### config.mk
export PLATFORM = ihp-sg13g2
export DESIGN_NAME = sdr_key_sequencer_flat
export DESIGN_NICKNAME = d
export VERILOG_FILES = /design/src/rtl/sdr_key_pkg.sv /design/src/rtl/sdr_key_sequencer_if.sv /design/src/rtl/sdr_key_sequencer_rr_arb2.sv /design/src/rtl/sdr_key_sequencer.sv /design/src/flat_wrapper.sv
export SDC_FILE = /design/constraint.sdc
export NUM_CORES = 1
export LEC_CHECK = 0
export ABC_CLOCK_PERIOD_IN_PS = 1130
export BUFFER_PORTS_ARGS = -buffer_cell sg13g2_buf_2
export CAP_MARGIN = 20
export CORE_UTILIZATION = 54
export DETAILED_ROUTE_END_ITERATION = 8
export PLACE_DENSITY = 0.81
export SETUP_SLACK_MARGIN = 0.1
export SYNTH_ARGS = -nofsm -noshare
export SYNTH_HDL_FRONTEND = slang
export SYNTH_SLANG_ARGS = --single-unit
### constraint.sdc
create_clock -name clk -period 1.13 [get_ports clk]
set_clock_uncertainty 0.15 [all_clocks]
set_input_delay 0.113 -clock clk [delete_from_list [all_inputs] [get_ports clk]]
set_output_delay 0.113 -clock clk [all_outputs]
set_load 0.02 [all_outputs]
### src/rtl/sdr_key_pkg.sv
// Shared types and constants for the SDR key sequencer: FSM states, the
// per-step read address sequence and the bus idle pattern.
package sdr_key_pkg;

    typedef enum logic [2:0] {
        IDLE,
        ARB,
        CLEAR,
        READ,
        WAIT_BUS,
        DONE
    } state_t;

    typedef struct packed {
        logic       sser;
        logic       ba13;
        logic       ba12;
        logic       br_w;
        logic [3:0] ba_nib;
    } bus_t;

    localparam bus_t BUS_IDLE = '{sser: 1'b1, ba13: 1'b1, ba12: 1'b0, br_w: 1'b1, ba_nib: 4'h0};

    // Entry 0 is the lowest nibble: 2,A,B,9,A,2,B,9 repeated.
    localparam logic [15:0][3:0] KEY_SEQ = 64'h9B2A_9BA2_9B2A_9BA2;

    // Selected window cycle; rd=0 is the device-reset write, rd=1 a key read.
    function automatic bus_t bus_cycle(input logic rd, input logic [3:0] nib);
        bus_t b;
        b.sser   = 1'b0;
        b.ba13   = 1'b0;
        b.ba12   = 1'b1;
        b.br_w   = rd;
        b.ba_nib = nib;
        return b;
    endfunction

endpackage

### src/rtl/sdr_key_sequencer_if.sv
// Signal bundle between the key sequencer and its requesters, the window bus
// and the key device.
interface sdr_key_sequencer_if
    import sdr_key_pkg::*;
#(
    parameter int NBITS = 8
);
    // req is a level held by a requester; gnt is one-hot and held from
    // arbitration until the sequence ends; done pulses one cycle with
    // key_data/err valid, and the requester must drop req before it can be
    // granted again.
    logic [1:0]       req;
    logic [1:0]       gnt;
    logic             bus_free;
    logic             sser;
    logic             ba13;
    logic             ba12;
    logic [3:0]       ba_nib;
    logic             br_w;
    logic             sdrd;
    logic [NBITS-1:0] key_data;
    logic             done;
    logic             err;
    logic             busy;
    state_t           state_dbg;
    logic             ptr_dbg;

    modport master (
        input  req, bus_free, sdrd,
        output gnt, sser, ba13, ba12, ba_nib, br_w, key_data, done, err, busy,
        output state_dbg, ptr_dbg
    );

    modport slave (
        output req, bus_free, sdrd,
        input  gnt, sser, ba13, ba12, ba_nib, br_w, key_data, done, err, busy,
        input  state_dbg, ptr_dbg
    );

endinterface

### src/rtl/sdr_key_sequencer_rr_arb2.sv
// Two-way round-robin arbiter with a held grant and a per-requester block that
// keeps a just-served requester out until it has dropped its request.
module sdr_rr_arb2 (
    input  logic       clk,
    input  logic       rst,
    input  logic [1:0] req,
    input  logic       lock,
    input  logic       advance,
    output logic       any_req,
    output logic [1:0] gnt,
    output logic       pointer
);

    logic [1:0] blocked;
    logic [1:0] eligible;
    logic [1:0] pick;

    assign eligible = req & ~blocked;
    assign any_req  = |eligible;

    always_comb begin
        pick = 2'b00;
        if (!pointer) begin
            if (eligible[0])      pick = 2'b01;
            else if (eligible[1]) pick = 2'b10;
        end else begin
            if (eligible[1])      pick = 2'b10;
            else if (eligible[0]) pick = 2'b01;
        end
    end

    always_ff @(posedge clk or posedge rst) begin
        if (rst) begin
            gnt     <= 2'b00;
            pointer <= 1'b0;
            blocked <= 2'b00;
        end else begin
            if (lock) begin
                gnt <= pick;
            end else if (advance) begin
                gnt     <= 2'b00;
                pointer <= ~gnt[1];
            end
            // Served side is blocked at sequence end; any cycle with req low unblocks.
            for (int i = 0; i < 2; i++) begin
                if (advance && gnt[i]) blocked[i] <= 1'b1;
                else if (!req[i])      blocked[i] <= 1'b0;
            end
        end
    end

endmodule

### src/rtl/sdr_key_sequencer.sv
// Serial key reader: arbitrates two requesters, resets the key device with a
// write cycle, then clocks NBITS key bits out of it MSB first, with retries on bus loss.
module sdr_key_sequencer
    import sdr_key_pkg::*;
#(
    parameter int NBITS     = 8,
    parameter int MAX_RETRY = 3
) (
    input logic                clk,
    input logic                rst,
    sdr_key_sequencer_if.master io
);

    localparam int RW = $clog2(MAX_RETRY + 2);
    localparam logic [RW-1:0] RETRY_LIMIT = RW'(MAX_RETRY);
    localparam logic [3:0]    LAST_STEP   = 4'(NBITS - 1);

    state_t           state;
    logic [3:0]       step;
    logic [RW-1:0]    retry;
    logic [NBITS-1:0] key_q;
    logic             err_q;
    logic             any_req;
    logic             lock;
    logic             advance;
    logic [1:0]       gnt;
    logic             pointer;
    bus_t             bus;

    assign lock    = (state == ARB) && any_req && io.bus_free;
    assign advance = (state == DONE);

    sdr_rr_arb2 u_arb (
        .clk     (clk),
        .rst     (rst),
        .req     (io.req),
        .lock    (lock),
        .advance (advance),
        .any_req (any_req),
        .gnt     (gnt),
        .pointer (pointer)
    );

    // Losing the bus drops the select in the same cycle, before the FSM reacts.
    always_comb begin
        bus = BUS_IDLE;
        if (io.bus_free) begin
            if (state == CLEAR)     bus = bus_cycle(1'b0, 4'h0);
            else if (state == READ) bus = bus_cycle(1'b1, KEY_SEQ[step]);
        end
    end

    always_ff @(posedge clk or posedge rst) begin
        if (rst) begin
            state <= IDLE;
            step  <= 4'd0;
            retry <= '0;
            key_q <= '0;
            err_q <= 1'b0;
        end else begin
            case (state)
                IDLE: begin
                    if (any_req) state <= ARB;
                end
                ARB: begin
                    retry <= '0;
                    err_q <= 1'b0;
                    if (!any_req)        state <= IDLE;
                    else if (io.bus_free) state <= CLEAR;
                end
                CLEAR: begin
                    step  <= 4'd0;
                    key_q <= '0;
                    if (!io.bus_free) begin
                        state <= WAIT_BUS;
                        retry <= retry + RW'(1);
                    end else begin
                        state <= READ;
                    end
                end
                READ: begin
                    if (!io.bus_free) begin
                        state <= WAIT_BUS;
                        retry <= retry + RW'(1);
                    end else begin
                        key_q <= (key_q << 1) | NBITS'(io.sdrd);
                        step  <= step + 4'd1;
                        if (step == LAST_STEP) state <= DONE;
                    end
                end
                WAIT_BUS: begin
                    if (retry > RETRY_LIMIT) begin
                        state <= DONE;
                        err_q <= 1'b1;
                        key_q <= '0;
                    end else if (io.bus_free) begin
                        state <= CLEAR;
                    end
                end
                DONE: begin
                    state <= IDLE;
                    err_q <= 1'b0;
                end
                default: state <= IDLE;
            endcase
        end
    end

    assign io.sser      = bus.sser;
    assign io.ba13      = bus.ba13;
    assign io.ba12      = bus.ba12;
    assign io.br_w      = bus.br_w;
    assign io.ba_nib    = bus.ba_nib;
    assign io.gnt       = gnt;
    assign io.key_data  = key_q;
    assign io.done      = (state == DONE);
    assign io.err       = err_q;
    assign io.busy      = (state != IDLE);
    assign io.state_dbg = state;
    assign io.ptr_dbg   = pointer;

endmodule

### src/flat_wrapper.sv
// flat-port wrapper written by rule: the top's interface ports become plain ports
module sdr_key_sequencer_flat import sdr_key_pkg::*;
#(
    parameter int NBITS     = 8,
    parameter int MAX_RETRY = 3
)
  (clk, rst, io_req, io_bus_free, io_sdrd, io_gnt, io_sser, io_ba13, io_ba12, io_ba_nib, io_br_w, io_key_data, io_done, io_err, io_busy, io_state_dbg, io_ptr_dbg);
  sdr_key_sequencer_if #(.NBITS(NBITS)) io_i ();
  input logic clk;
  input logic rst;
  input wire logic [$bits(io_i.req)-1:0] io_req;
  input wire logic [$bits(io_i.bus_free)-1:0] io_bus_free;
  input wire logic [$bits(io_i.sdrd)-1:0] io_sdrd;
  output wire logic [$bits(io_i.gnt)-1:0] io_gnt;
  output wire logic [$bits(io_i.sser)-1:0] io_sser;
  output wire logic [$bits(io_i.ba13)-1:0] io_ba13;
  output wire logic [$bits(io_i.ba12)-1:0] io_ba12;
  output wire logic [$bits(io_i.ba_nib)-1:0] io_ba_nib;
  output wire logic [$bits(io_i.br_w)-1:0] io_br_w;
  output wire logic [$bits(io_i.key_data)-1:0] io_key_data;
  output wire logic [$bits(io_i.done)-1:0] io_done;
  output wire logic [$bits(io_i.err)-1:0] io_err;
  output wire logic [$bits(io_i.busy)-1:0] io_busy;
  output wire logic [$bits(io_i.state_dbg)-1:0] io_state_dbg;
  output wire logic [$bits(io_i.ptr_dbg)-1:0] io_ptr_dbg;
  assign io_i.req = io_req;
  assign io_i.bus_free = io_bus_free;
  assign io_i.sdrd = io_sdrd;
  assign io_gnt = io_i.gnt;
  assign io_sser = io_i.sser;
  assign io_ba13 = io_i.ba13;
  assign io_ba12 = io_i.ba12;
  assign io_ba_nib = io_i.ba_nib;
  assign io_br_w = io_i.br_w;
  assign io_key_data = io_i.key_data;
  assign io_done = io_i.done;
  assign io_err = io_i.err;
  assign io_busy = io_i.busy;
  assign io_state_dbg = io_i.state_dbg;
  assign io_ptr_dbg = io_i.ptr_dbg;
  sdr_key_sequencer #(.NBITS(NBITS), .MAX_RETRY(MAX_RETRY)) u_core (.clk(clk), .rst(rst), .io(io_i));
endmodule
# Word-level counts from Yosys, hierarchy flattened
# Memory sizes are Yosys's and may differ from the RTL's.
# Cells that the tools add are included.
[classes]
eq_ne = 13
multipliers = 0
n_addsub = 2
mux = 32
reduce_logical = 20
bitwise_logic = 5
shifts = 0
n_div = 0
n_lt_le_gt_ge = 2
[ops]
columns = ["cell", "count"]
rows = [
  ["$mux W8", 5],
  ["$mux W3", 8],
  ["$pmux W8 S3", 1],
  ["$pmux W3 S5", 1],
  ["$mux W2", 6],
  ["$reduce_and A2 Y1", 5],
  ["$mux W4", 2],
  ["$ne A2 B1 Y1 const B", 4],
  ["$or A8 B1 Y8", 1],
  ["$pmux W4 S2", 1],
  ["$reduce_bool A2 Y1", 4],
  ["$eq A3 B2 Y1 const B", 2],
  ["$eq A3 B3 Y1 const B", 2],
  ["$mux W1", 6],
  ["$pmux W3 S2", 1],
  ["$reduce_bool A3 Y1", 2],
  ["$reduce_or A2 Y1", 3],
  ["$lt A4 B5 Y1 const B", 1],
  ["$add A4 B1 Y4 const B", 1],
  ["$eq A4 B3 Y1 const B", 1],
  ["$logic_and A1 B1 Y1", 4],
  ["$ne A2 B2 Y1 const B", 2],
  ["$add A3 B1 Y3 const B", 1],
  ["$eq A3 B1 Y1 const B", 1],
  ["8 further kinds", 9],
]
[word_totals]
memories = 1
mem_bits_rw = 0
romBits = 64
reg_bits = 24
latchBits = 0
[mem_list]
columns = ["memory", "depth", "width", "rd", "rd_clocked_by_memory_dff", "wr", "line_no", "rtl"]
rows = [
  ["(no name shown)", 16, 4, 1, 0, 0, "sdr_key_sequencer.sv:49", "else if (state == READ) bus = bus_cycle(1'b1, KEY_SEQ[step]);"],
]

# Depth between registers and ports, before layout
# Gate-level depths: netlist of the first run.
[logic_depth]
ltp_word = 7
depth_mapped = 7

# Modules after synthesis
# From an unflattened synthesis of the first run, not the netlist that was laid out.
[hier_totals]
hier_cells = 152
area_unflattened_um2 = 2400.1
[modules_own_cells]
columns = ["module", "seq_area_each_um2", "cells_each", "area_each_um2", "n_inst"]
rows = [
  ["sdr_key_sequencer", 930.8, 128, 1988.4, 1],
  ["sdr_rr_arb2", 244.9, 24, 411.8, 1],
]

# Worst setup path after synthesis of the first run
# OpenSTA, ideal clock, no wires.
[synth_timing]
kind = "reg-to-output"
startpoint = "register u_core.state[1], in the netlist u_core.io.state_dbg[1]"
endpoint = "output io_ba_nib[0]"
stages_incl_launch_ff = 7
required_ps = 867
arrival_time_ps = 884
path_buffers = 3
slack_ps = -17
path_cell_list = "dfrbpq_1 > buf_8 > nand3b_1 > buf_4 > nor2_1 > buf_2 > and2_1"
[synth_via]
elab_chain_cells = 4
elab_cells_between_ends = 5
[synth_rtl]
columns = ["element", "line_no", "rtl"]
rows = [
  ["from (decl)", "sdr_key_sequencer.sv:18", "state_t state;"],
  ["from (signal assigned)", "sdr_key_sequencer.sv:55", "state <= IDLE;"],
  ["from (signal assigned)", "sdr_key_sequencer.sv:63", "if (any_req) state <= ARB;"],
  ["from (signal assigned)", "sdr_key_sequencer.sv:68", "if (!any_req) state <= IDLE;"],
  ["$eq A3 B2 Y1", "sdr_key_sequencer.sv:49", ""],
  ["$mux W8", "sdr_key_sequencer.sv:49", ""],
  ["$mux W8 (*)", "sdr_key_sequencer.sv:48", "if (state == CLEAR) bus = bus_cycle(1'b0, 4'h0);"],
  ["$mux W8 (*)", "sdr_key_sequencer.sv:47", "if (io.bus_free) begin"],
  ["to (decl)", "flat_wrapper.sv:18", "output wire logic [$bits(io_i.ba_nib)-1:0] io_ba_nib;"],
]
# Mark *: on every way between the ends. The rest lies on a longest branch, timed or not.

# Worst setup path in the final report of the first run
[layout_timing]
startpoint = "register u_core.state[2], in the netlist u_core.io.state_dbg[2]"
endpoint = "output io_ba_nib[1]"
# The elaborated chain is that of the path after synthesis.

==> out/qor.txt, run 1 <==
Outcome -> finished, violations left
Failing checks -> setup timing
Starting Density -> 55.71%
Core ar. -> 4195 µm²
Metal4 Wirelength -> 347 µm
Worst r2r src -> u_core.io.state_dbg[2]
Die width -> 100.8 µm
Syn. warnings -> 1
CTS Root Cell -> buf_2
Net Sw Power -> 1035 µW
Port bufs -> 29
P_int -> 2227 µW
Critical path's top delay family -> buffers and inverters
Util after Layout -> 77.25%
Post-Syn Instances -> 154
Worst reg2reg path endpoint -> u_core.step[1]
Die Y -> 100.8 µm
# rows -> 17
GRT overflow -> 0
Crit Path Max Fanout -> 3
RePlAce Congestion -> 0.4845
Area grow syn2layout -> 38.66%
Final TNS setup -> -325.1 ps
Finished Layout Cells -> 220
Hold wc startpoint -> io_bus_free
Least-Margin Pin Slew -> 181.0 ps
Comb pwr share -> 41.0%
Syn_nets -> 160
Clock Power Share -> 9.3%
Max Freq -> 839.6 MHz
# setup viols final -> 15
Max-fanout violation count -> 0
Power Dens Cells -> 1007 nW/µm²
Post-Route WL -> 5525 µm
DRT iter0 DRCs -> 164
Worst setup path class -> flip-flop to output pin
CTS Buf Count -> 5
Seq/Total Area, Yosys -> 50.32%
Switching Fraction -> 31.72%
Worst-Skew Late Latency -> 210 ps
Metal3 wire len -> 2068 µm
Detail-routed via count per cell -> 6.082
Max Slew Vio Count -> 0
Crit. End Element -> output pin
Die area -> 10160 µm²
Sequential Power Share -> 49.7%
CTS clock-pin slew for the worst setup and hold paths -> 80 ps
CP Launch Type -> flip-flop
Clock buffer depth -> 2
Post-layout minimum cycle time -> 1191 ps
Buf/Inv on CP -> 2
Synth cell types -> 29
Worst EP arrival -> 930 ps
CP most frequent cell -> buf_2
ANT cells -> 0
CTS tree -> done
Fill cells -> 174
H-tree depth -> 2
Min-Delay Path Depth -> 3
Crit-path max cell delay -> 210 ps
Number of global-route vias before repair -> 1199
Synthesis-stage register bit count -> 24
WL/cell -> 25.11 µm
Worst Path Required -> 870 ps
Syn avg cell area -> 15.17 µm²
Syn Std Cell Area -> 2337 µm²
Post-route setup slack -> -61.05 ps
Antenna violations before repair -> 0
Yosys top cell area share -> 50.32%
Final-stage net count -> 225
DRT Pass-1 Iters -> 4
Max cap viols -> 0
Pleak -> 0.08759 µW
Drc violations -> 0
Leading area contributor after synthesis -> dfrbpq_1
Global Route Usage Sum -> 7.180%
Type of the worst min-delay path -> input pin to flip-flop
Metal2 wire length -> 3110 µm
Cells along the critical path -> nand3b_1 > buf_2 > nor3_2 > buf_2
Reg2Reg Depth -> 7
Final instance area -> 3241 µm²
Detail Route Antenna Nets -> 0
Relative max-transition margin -> 92.78%
Vias post-DR -> 1338
Share of cells above drive strength 1 -> 37.27%
Final period util -> 105.4%
Largest net degree at the start of global routing -> 9
First-pass GRT wire length -> 7768 µm
Largest cells by area after synthesis -> dfrbpq_1 50%, o21ai_1 7.0%, nand2_1 5.3%
Tapcells -> 0
Crit path max-delay cell type -> dfrbpq_2
Placed cell count -> 190
Worst hold endpoint -> u_core.io.state_dbg[1]
R2R Setup Slk -> -50 ps
RSZ-0062 raised after global routing -> true
Final Hold Fails -> 0
Area after DPL -> 2636 µm²
Top Ports -> 31
Dpl hpwl -> 3434 µm
CTS sink count -> 24
VDD IR-drop max -> 10.53 mV
cells by family after synthesis:
group / after synthesis / share of synthesized area, %
compound gates: 38 / 15.67
xor+xnor: 1 / 0.6212
buf+inv: 30 / 8.930
flops: 24 / 50.32
mux: 2 / 1.553
other cells: 1 / 0.3106
simple gates: 58 / 22.60
synthesized netlist by cell type:
cell and n:
dfrbpq_1 24, inv_1 21, o21ai_1 18, nand2_1 17, a21oi_1 11, a22oi_1 7, nand2b_1 7, nor3_1 7
nor2_1 5, and2_1 4, buf_1 3, buf_2 3, nand2b_2 3, nand3_1 3, nand3b_1 3, nand4_1 3
mux2_1 2, nor2b_1 2, a21o_1 1, a221oi_1 1, and3_1 1, buf_4 1, buf_8 1, inv_2 1
nor2b_2 1, or2_1 1, or2_2 1, tielo 1, xor2_1 1
placed cells by master (no fill, tap or decap), types with 4 or more instances in the layout:
master / n
a21oi_1: 9
a22oi_1: 7
buf_1: 22
buf_2: 33
buf_8: 13
dfrbpq_1: 19
dfrbpq_2: 5
inv_1: 18
nand2_1: 8
nand2_2: 9
nand2b_1: 7
nor3_2: 4
o21ai_1: 18
per-layer routing:
layer   GRT usage (%)  part of all wire (%)  vias to the layer above
Metal5              0                     0                        -
Metal4         0.3488                   6.3                        0
Metal3          9.422                    37                       53
Metal2          20.43                    56                      629
Metal1              -                     -                      656
per-stage QoR:
| step | power [µW] | hold slack [ps] | setup slack, ps |
|---|---|---|---|
| finish | 3262 | 5.886 | -61.05 |
| global route | 3429 | -17.72 | -161.1 |
| CTS | 3024 | 3.589 | 0.6217 |
| detailed placement | 2555 | 130.4 | 53.63 |
| global placement | 2510 | 127.3 | 85.01 |
| floorplan | 2263 | 58.57 | 89.97 |
layout make-up:
type	instances	area, µm²	share of cell area [%]
clock buffers	8	67.13	2.072
inverters	22	130.6	4.031
multi-input cells	99	1029	31.75
flip-flops and latches	24	1185	36.56
tie cells	1	7.258	0.2240
repair buffers	66	821.9	25.36
timing repair:
action / 4_1_cts / 5_1_grt
resized for setup: 30 / 23
setup buffers: 10 / 9
hold buffers: 3 / 0
setup endpoints to repair: 20 / 30
pin swaps: 4 / 9
endpoints found under the hold margin: 3 / 0
power groups by stage:
| stage | logic (µW) | clock network, µW | registers [µW] |
|---|---|---|---|
| after floorplan | 620 | 0 | 1640 |
| after global placement | 875 | 0 | 1630 |
| after detailed placement | 908 | 0 | 1650 |
| after CTS | 1110 | 303 | 1610 |
| after global routing | 1440 | 345 | 1640 |
| final | 1340 | 303 | 1620 |
worst max path at each step:
stage,start,to,slack [ps],depth (start not counted)
floorplan,u_core.io.state_dbg[1],u_core.u_arb.gnt[0],90,5
global placement,u_core.u_arb.blocked[1],u_core.u_arb.gnt[0],90,4
detailed placement,u_core.io.state_dbg[1],u_core.io.key_data[6],50,4
CTS,u_core.io.state_dbg[1],io_br_w,0.6,5
global route,u_core.io.state_dbg[1],io_ba_nib[1],-160,4
finish,u_core.io.state_dbg[2],io_ba_nib[1],-60,4
flip-flops by register name, summed over array words and instances, names as in the netlist:
signal / flops
u_core.io.err: 1
u_core.io.key_data: 8
u_core.io.state_dbg: 3
u_core.retry: 3
u_core.step: 4
u_core.u_arb.blocked: 2
u_core.u_arb.gnt: 2
u_core.u_arb.pointer: 1
tightest hold or removal path, stage by stage:
cell	delay (ps)
buf_2	100
inv_1	60
a22oi_1	70
(Power assumes the default switching activity.)
==> inputs of run 2 (changes only) <==
--- a/config.mk
+++ b/config.mk
@@ -8,9 +8,9 @@
 export ABC_CLOCK_PERIOD_IN_PS = 1130
 export BUFFER_PORTS_ARGS = -buffer_cell sg13g2_buf_2
 export CAP_MARGIN = 20
-export CORE_UTILIZATION = 54
+export CORE_UTILIZATION = 45
 export DETAILED_ROUTE_END_ITERATION = 8
-export PLACE_DENSITY = 0.81
+export PLACE_DENSITY = 0.69
 export SETUP_SLACK_MARGIN = 0.1
 export SYNTH_ARGS = -nofsm -noshare
 export SYNTH_HDL_FRONTEND = slang
==> run 2 against run 1 <==
The flow still finishes with violations (setup timing). Largest power group unchanged. Highest routed layer unchanged. Utilization down 5.8 points. Critical endpoint unchanged. First-iteration DRC count down 20%. Via count down 0.45%. Cell area up 7.3%. Register-to-register slack about the same. Combinational power up 17%.
==> out/qor.txt, run 2 (synthesis results as in run 1) <==
Outcome -> finished, violations left (unchanged)
Failing checks -> setup timing (unchanged)
Sequential Area -> 1183 µm² (was 1185 µm²)
Top Ports -> 31 (unchanged)
DRT iter0 DRCs -> 131 (was 164)
Most common cell after layout, fill and taps aside -> buf_2 (unchanged)
Crit. End Element -> output pin (unchanged)
Detail-routed via count per cell -> 5.766 (was 6.082)
Drc violations -> 0 (unchanged)
CP Launch Type -> flip-flop (unchanged)
Critical path's top delay family -> buffers and inverters (unchanged)
Starting Density -> 48.02% (was 55.71%)
Crit Path Max Fanout -> 5 (was 3)
Worst-Skew Late Latency -> 200 ps (was 210 ps)
Type of the worst min-delay path -> input pin to flip-flop (unchanged)
CTS Buf Count -> 5 (unchanged)
H-tree depth -> 2 (unchanged)
Worst hold endpoint -> u_core.retry[0] (was u_core.io.state_dbg[1])
Final-stage net count -> 237 (was 225)
Hold WS -> 53.72 ps (was 5.886 ps)
Crit-path max cell delay -> 200 ps (was 210 ps)
Worst Path Required -> 870 ps (about the same)
Largest net degree at the start of global routing -> 9 (unchanged)
Number of global-route vias before repair -> 1318 (was 1199)
Max Slew Vio Count -> 0 (unchanged)
Least-Margin Pin Slew -> 251.2 ps (was 181.0 ps)
Port bufs -> 29 (unchanged)
Clock buffer depth -> 2 (unchanged)
Fill cells -> 208 (was 174)
CTS Root Cell -> buf_4 (was buf_2)
Core ar. -> 4866 µm² (was 4195 µm²)
Final Hold Fails -> 0 (unchanged)
Die width -> 107.1 µm (was 100.8 µm)
Metal2 wire length -> 3228 µm (was 3110 µm)
Reg2Reg Depth -> 7 (unchanged)
CTS sink count -> 24 (unchanged)
Crit path max-delay cell type -> dfrbpq_2 (unchanged)
ANT cells -> 0 (unchanged)
Detail Route Antenna Nets -> 0 (unchanged)
DRT Pass-1 Iters -> 4 (unchanged)
Vias post-DR -> 1332 (was 1338)
Buf/Inv on CP -> 2 (unchanged)
Dpl hpwl -> 3372 µm (was 3434 µm)
Die Y -> 107.1 µm (was 100.8 µm)
GRT overflow -> 0 (unchanged)
Antenna violations before repair -> 0 (unchanged)
Min-Delay Path Depth -> 3 (unchanged)
Cells along the critical path -> nand3b_1 > buf_4 > nor3_2 > buf_2 (was nand3b_1 > buf_2 > nor3_2 > buf_2)
RSZ-0062 raised after global routing -> true (unchanged)
RePlAce Congestion -> 0.4949 (was 0.4845)
Share of cells above drive strength 1 -> 37.23% (was 37.27%)
Final period util -> 105.4% (about the same)
Relative max-transition margin -> 89.98% (was 92.78%)
VDD IR-drop max -> 14.71 mV (was 10.53 mV)
Metal4 Wirelength -> 195 µm (was 347 µm)
Die area -> 11460 µm² (was 10160 µm²)
Global Route Usage Sum -> 6.984% (was 7.180%)
Util after Layout -> 71.44% (was 77.25%)
Post-layout minimum cycle time -> 1191 ps (about the same)
Post-route setup slack -> -61.18 ps (was -61.05 ps)
Hold wc startpoint -> io_bus_free (unchanged)
Metal3 wire len -> 2315 µm (was 2068 µm)
# rows -> 18 (was 17)
Power Dens Cells -> 1030 nW/µm² (was 1007 nW/µm²)
Worst r2r src -> u_core.io.state_dbg[2] (unchanged)
Tapcells -> 0 (unchanged)
Post-Route WL -> 5739 µm (was 5525 µm)
Worst reg2reg path endpoint -> u_core.io.key_data[2] (was u_core.step[1])
Max cap viols -> 0 (unchanged)
Max reg flops -> 8 (unchanged)
Final instance area -> 3476 µm² (was 3241 µm²)
Area after DPL -> 2620 µm² (was 2636 µm²)
Pleak -> 0.1237 µW (was 0.08759 µW)
Footprint of the multi-input gates -> 1005 µm² (was 1029 µm²)
Worst setup path class -> flip-flop to output pin (unchanged)
# setup viols final -> 16 (was 15)
Max Freq -> 839.5 MHz (was 839.6 MHz)
WL/cell -> 24.84 µm (was 25.11 µm)
Area grow syn2layout -> 48.76% (was 38.66%)
CTS clock-pin slew for the worst setup and hold paths -> 50 ps (was 80 ps)
Most frequent cells in the layout -> 31 x buf_2, 22 x buf_8, 21 x buf_1 (was 33 x buf_2, 22 x buf_1, 19 x dfrbpq_1)
Worst EP arrival -> 930 ps (about the same)
CTS tree -> done (unchanged)
Max-fanout violation count -> 0 (unchanged)
First-pass GRT wire length -> 8532 µm (was 7768 µm)
R2R Setup Slk -> -40 ps (was -50 ps)
[run 2: cell types whose count changed in the layout (fill, tap and decap cells not counted)]
cell | before | now
a21oi_2 | 2 | 3
buf_8 | 13 | 22
nor3_2 | 4 | 3
dlygate4sd3_1 | 3 | 4
dfrbpq_2 | 5 | 4
buf_1 | 22 | 21
nand2_2 | 9 | 3
buf_4 | 2 | 6
nand2_1 | 8 | 14
nor3_1 | 3 | 4
buf_2 | 33 | 31
a21oi_1 | 9 | 8
dfrbpq_1 | 19 | 20
[run 2: repair_timing]
| action | in CTS | in global routing |
|---|---|---|
| setup buffers | 25 | 7 |
| endpoints found under the setup margin | 25 | 33 |
| hold endpoints to repair | 4 | 0 |
| hold buffers | 4 | 0 |
| pin swaps | 8 | 14 |
| resized for setup | 26 | 38 |
[run 2: cell type report]
type | instances | area share [%]
sequential | 24 | 34.03
timing repair buffer | 78 | 30.58
multi-input combinational | 99 | 28.91
inverter | 22 | 3.758
clock buffer | 7 | 2.505
tie | 1 | 0.2088
[run 2: worst register-to-register path: stages, from the launching register on]
cell	delay, ps
dfrbpq_2	200
nand3b_1	180
nor2_2	120
buf_1	100
buf_2	90
buf_8	90
nand2_1	60
o21ai_1	40
[run 2: worst max-delay path by stage]
stage | from | cells after the start | to
6_report | u_core.io.state_dbg[2] | 4 | io_ba_nib[1]
5_1_grt | u_core.io.state_dbg[2] | 5 | io_br_w
4_1_cts | u_core.io.state_dbg[2] | 4 | io_ba_nib[1]
3_5_place_dp | u_core.io.state_dbg[2] | 4 | u_core.io.key_data[1]
3_3_place_gp | u_core.u_arb.blocked[1] | 4 | u_core.u_arb.gnt[0]
2_1_floorplan | u_core.io.state_dbg[1] | 5 | u_core.u_arb.gnt[0]
[run 2: per-stage QoR]
stage                     setup slack [ps]  setup TNS (ps)  total power, µW  instances
after floorplan                      89.97               0             2263        154
after global placement               79.59               0             2505        188
after detailed placement             32.00               0             2541        188
after CTS                            3.357               0             3196        224
after global routing                -108.2           -1440             3761        231
final                               -61.18          -460.5             3582        231
[run 2: power breakdown]
group	switching (µW)	internal, µW
registers	175	1460
clock network	191	183
logic	743	828
total	1110	2470
[run 2: per-layer routing]
metal | global-route usage (%) | up-vias | share of wire, %
Metal1 | - | 680 | -
Metal2 | 18.63 | 615 | 56
Metal3 | 10.04 | 37 | 40
Metal4 | 0.3854 | 0 | 3.4
Metal5 | 0 | - | 0
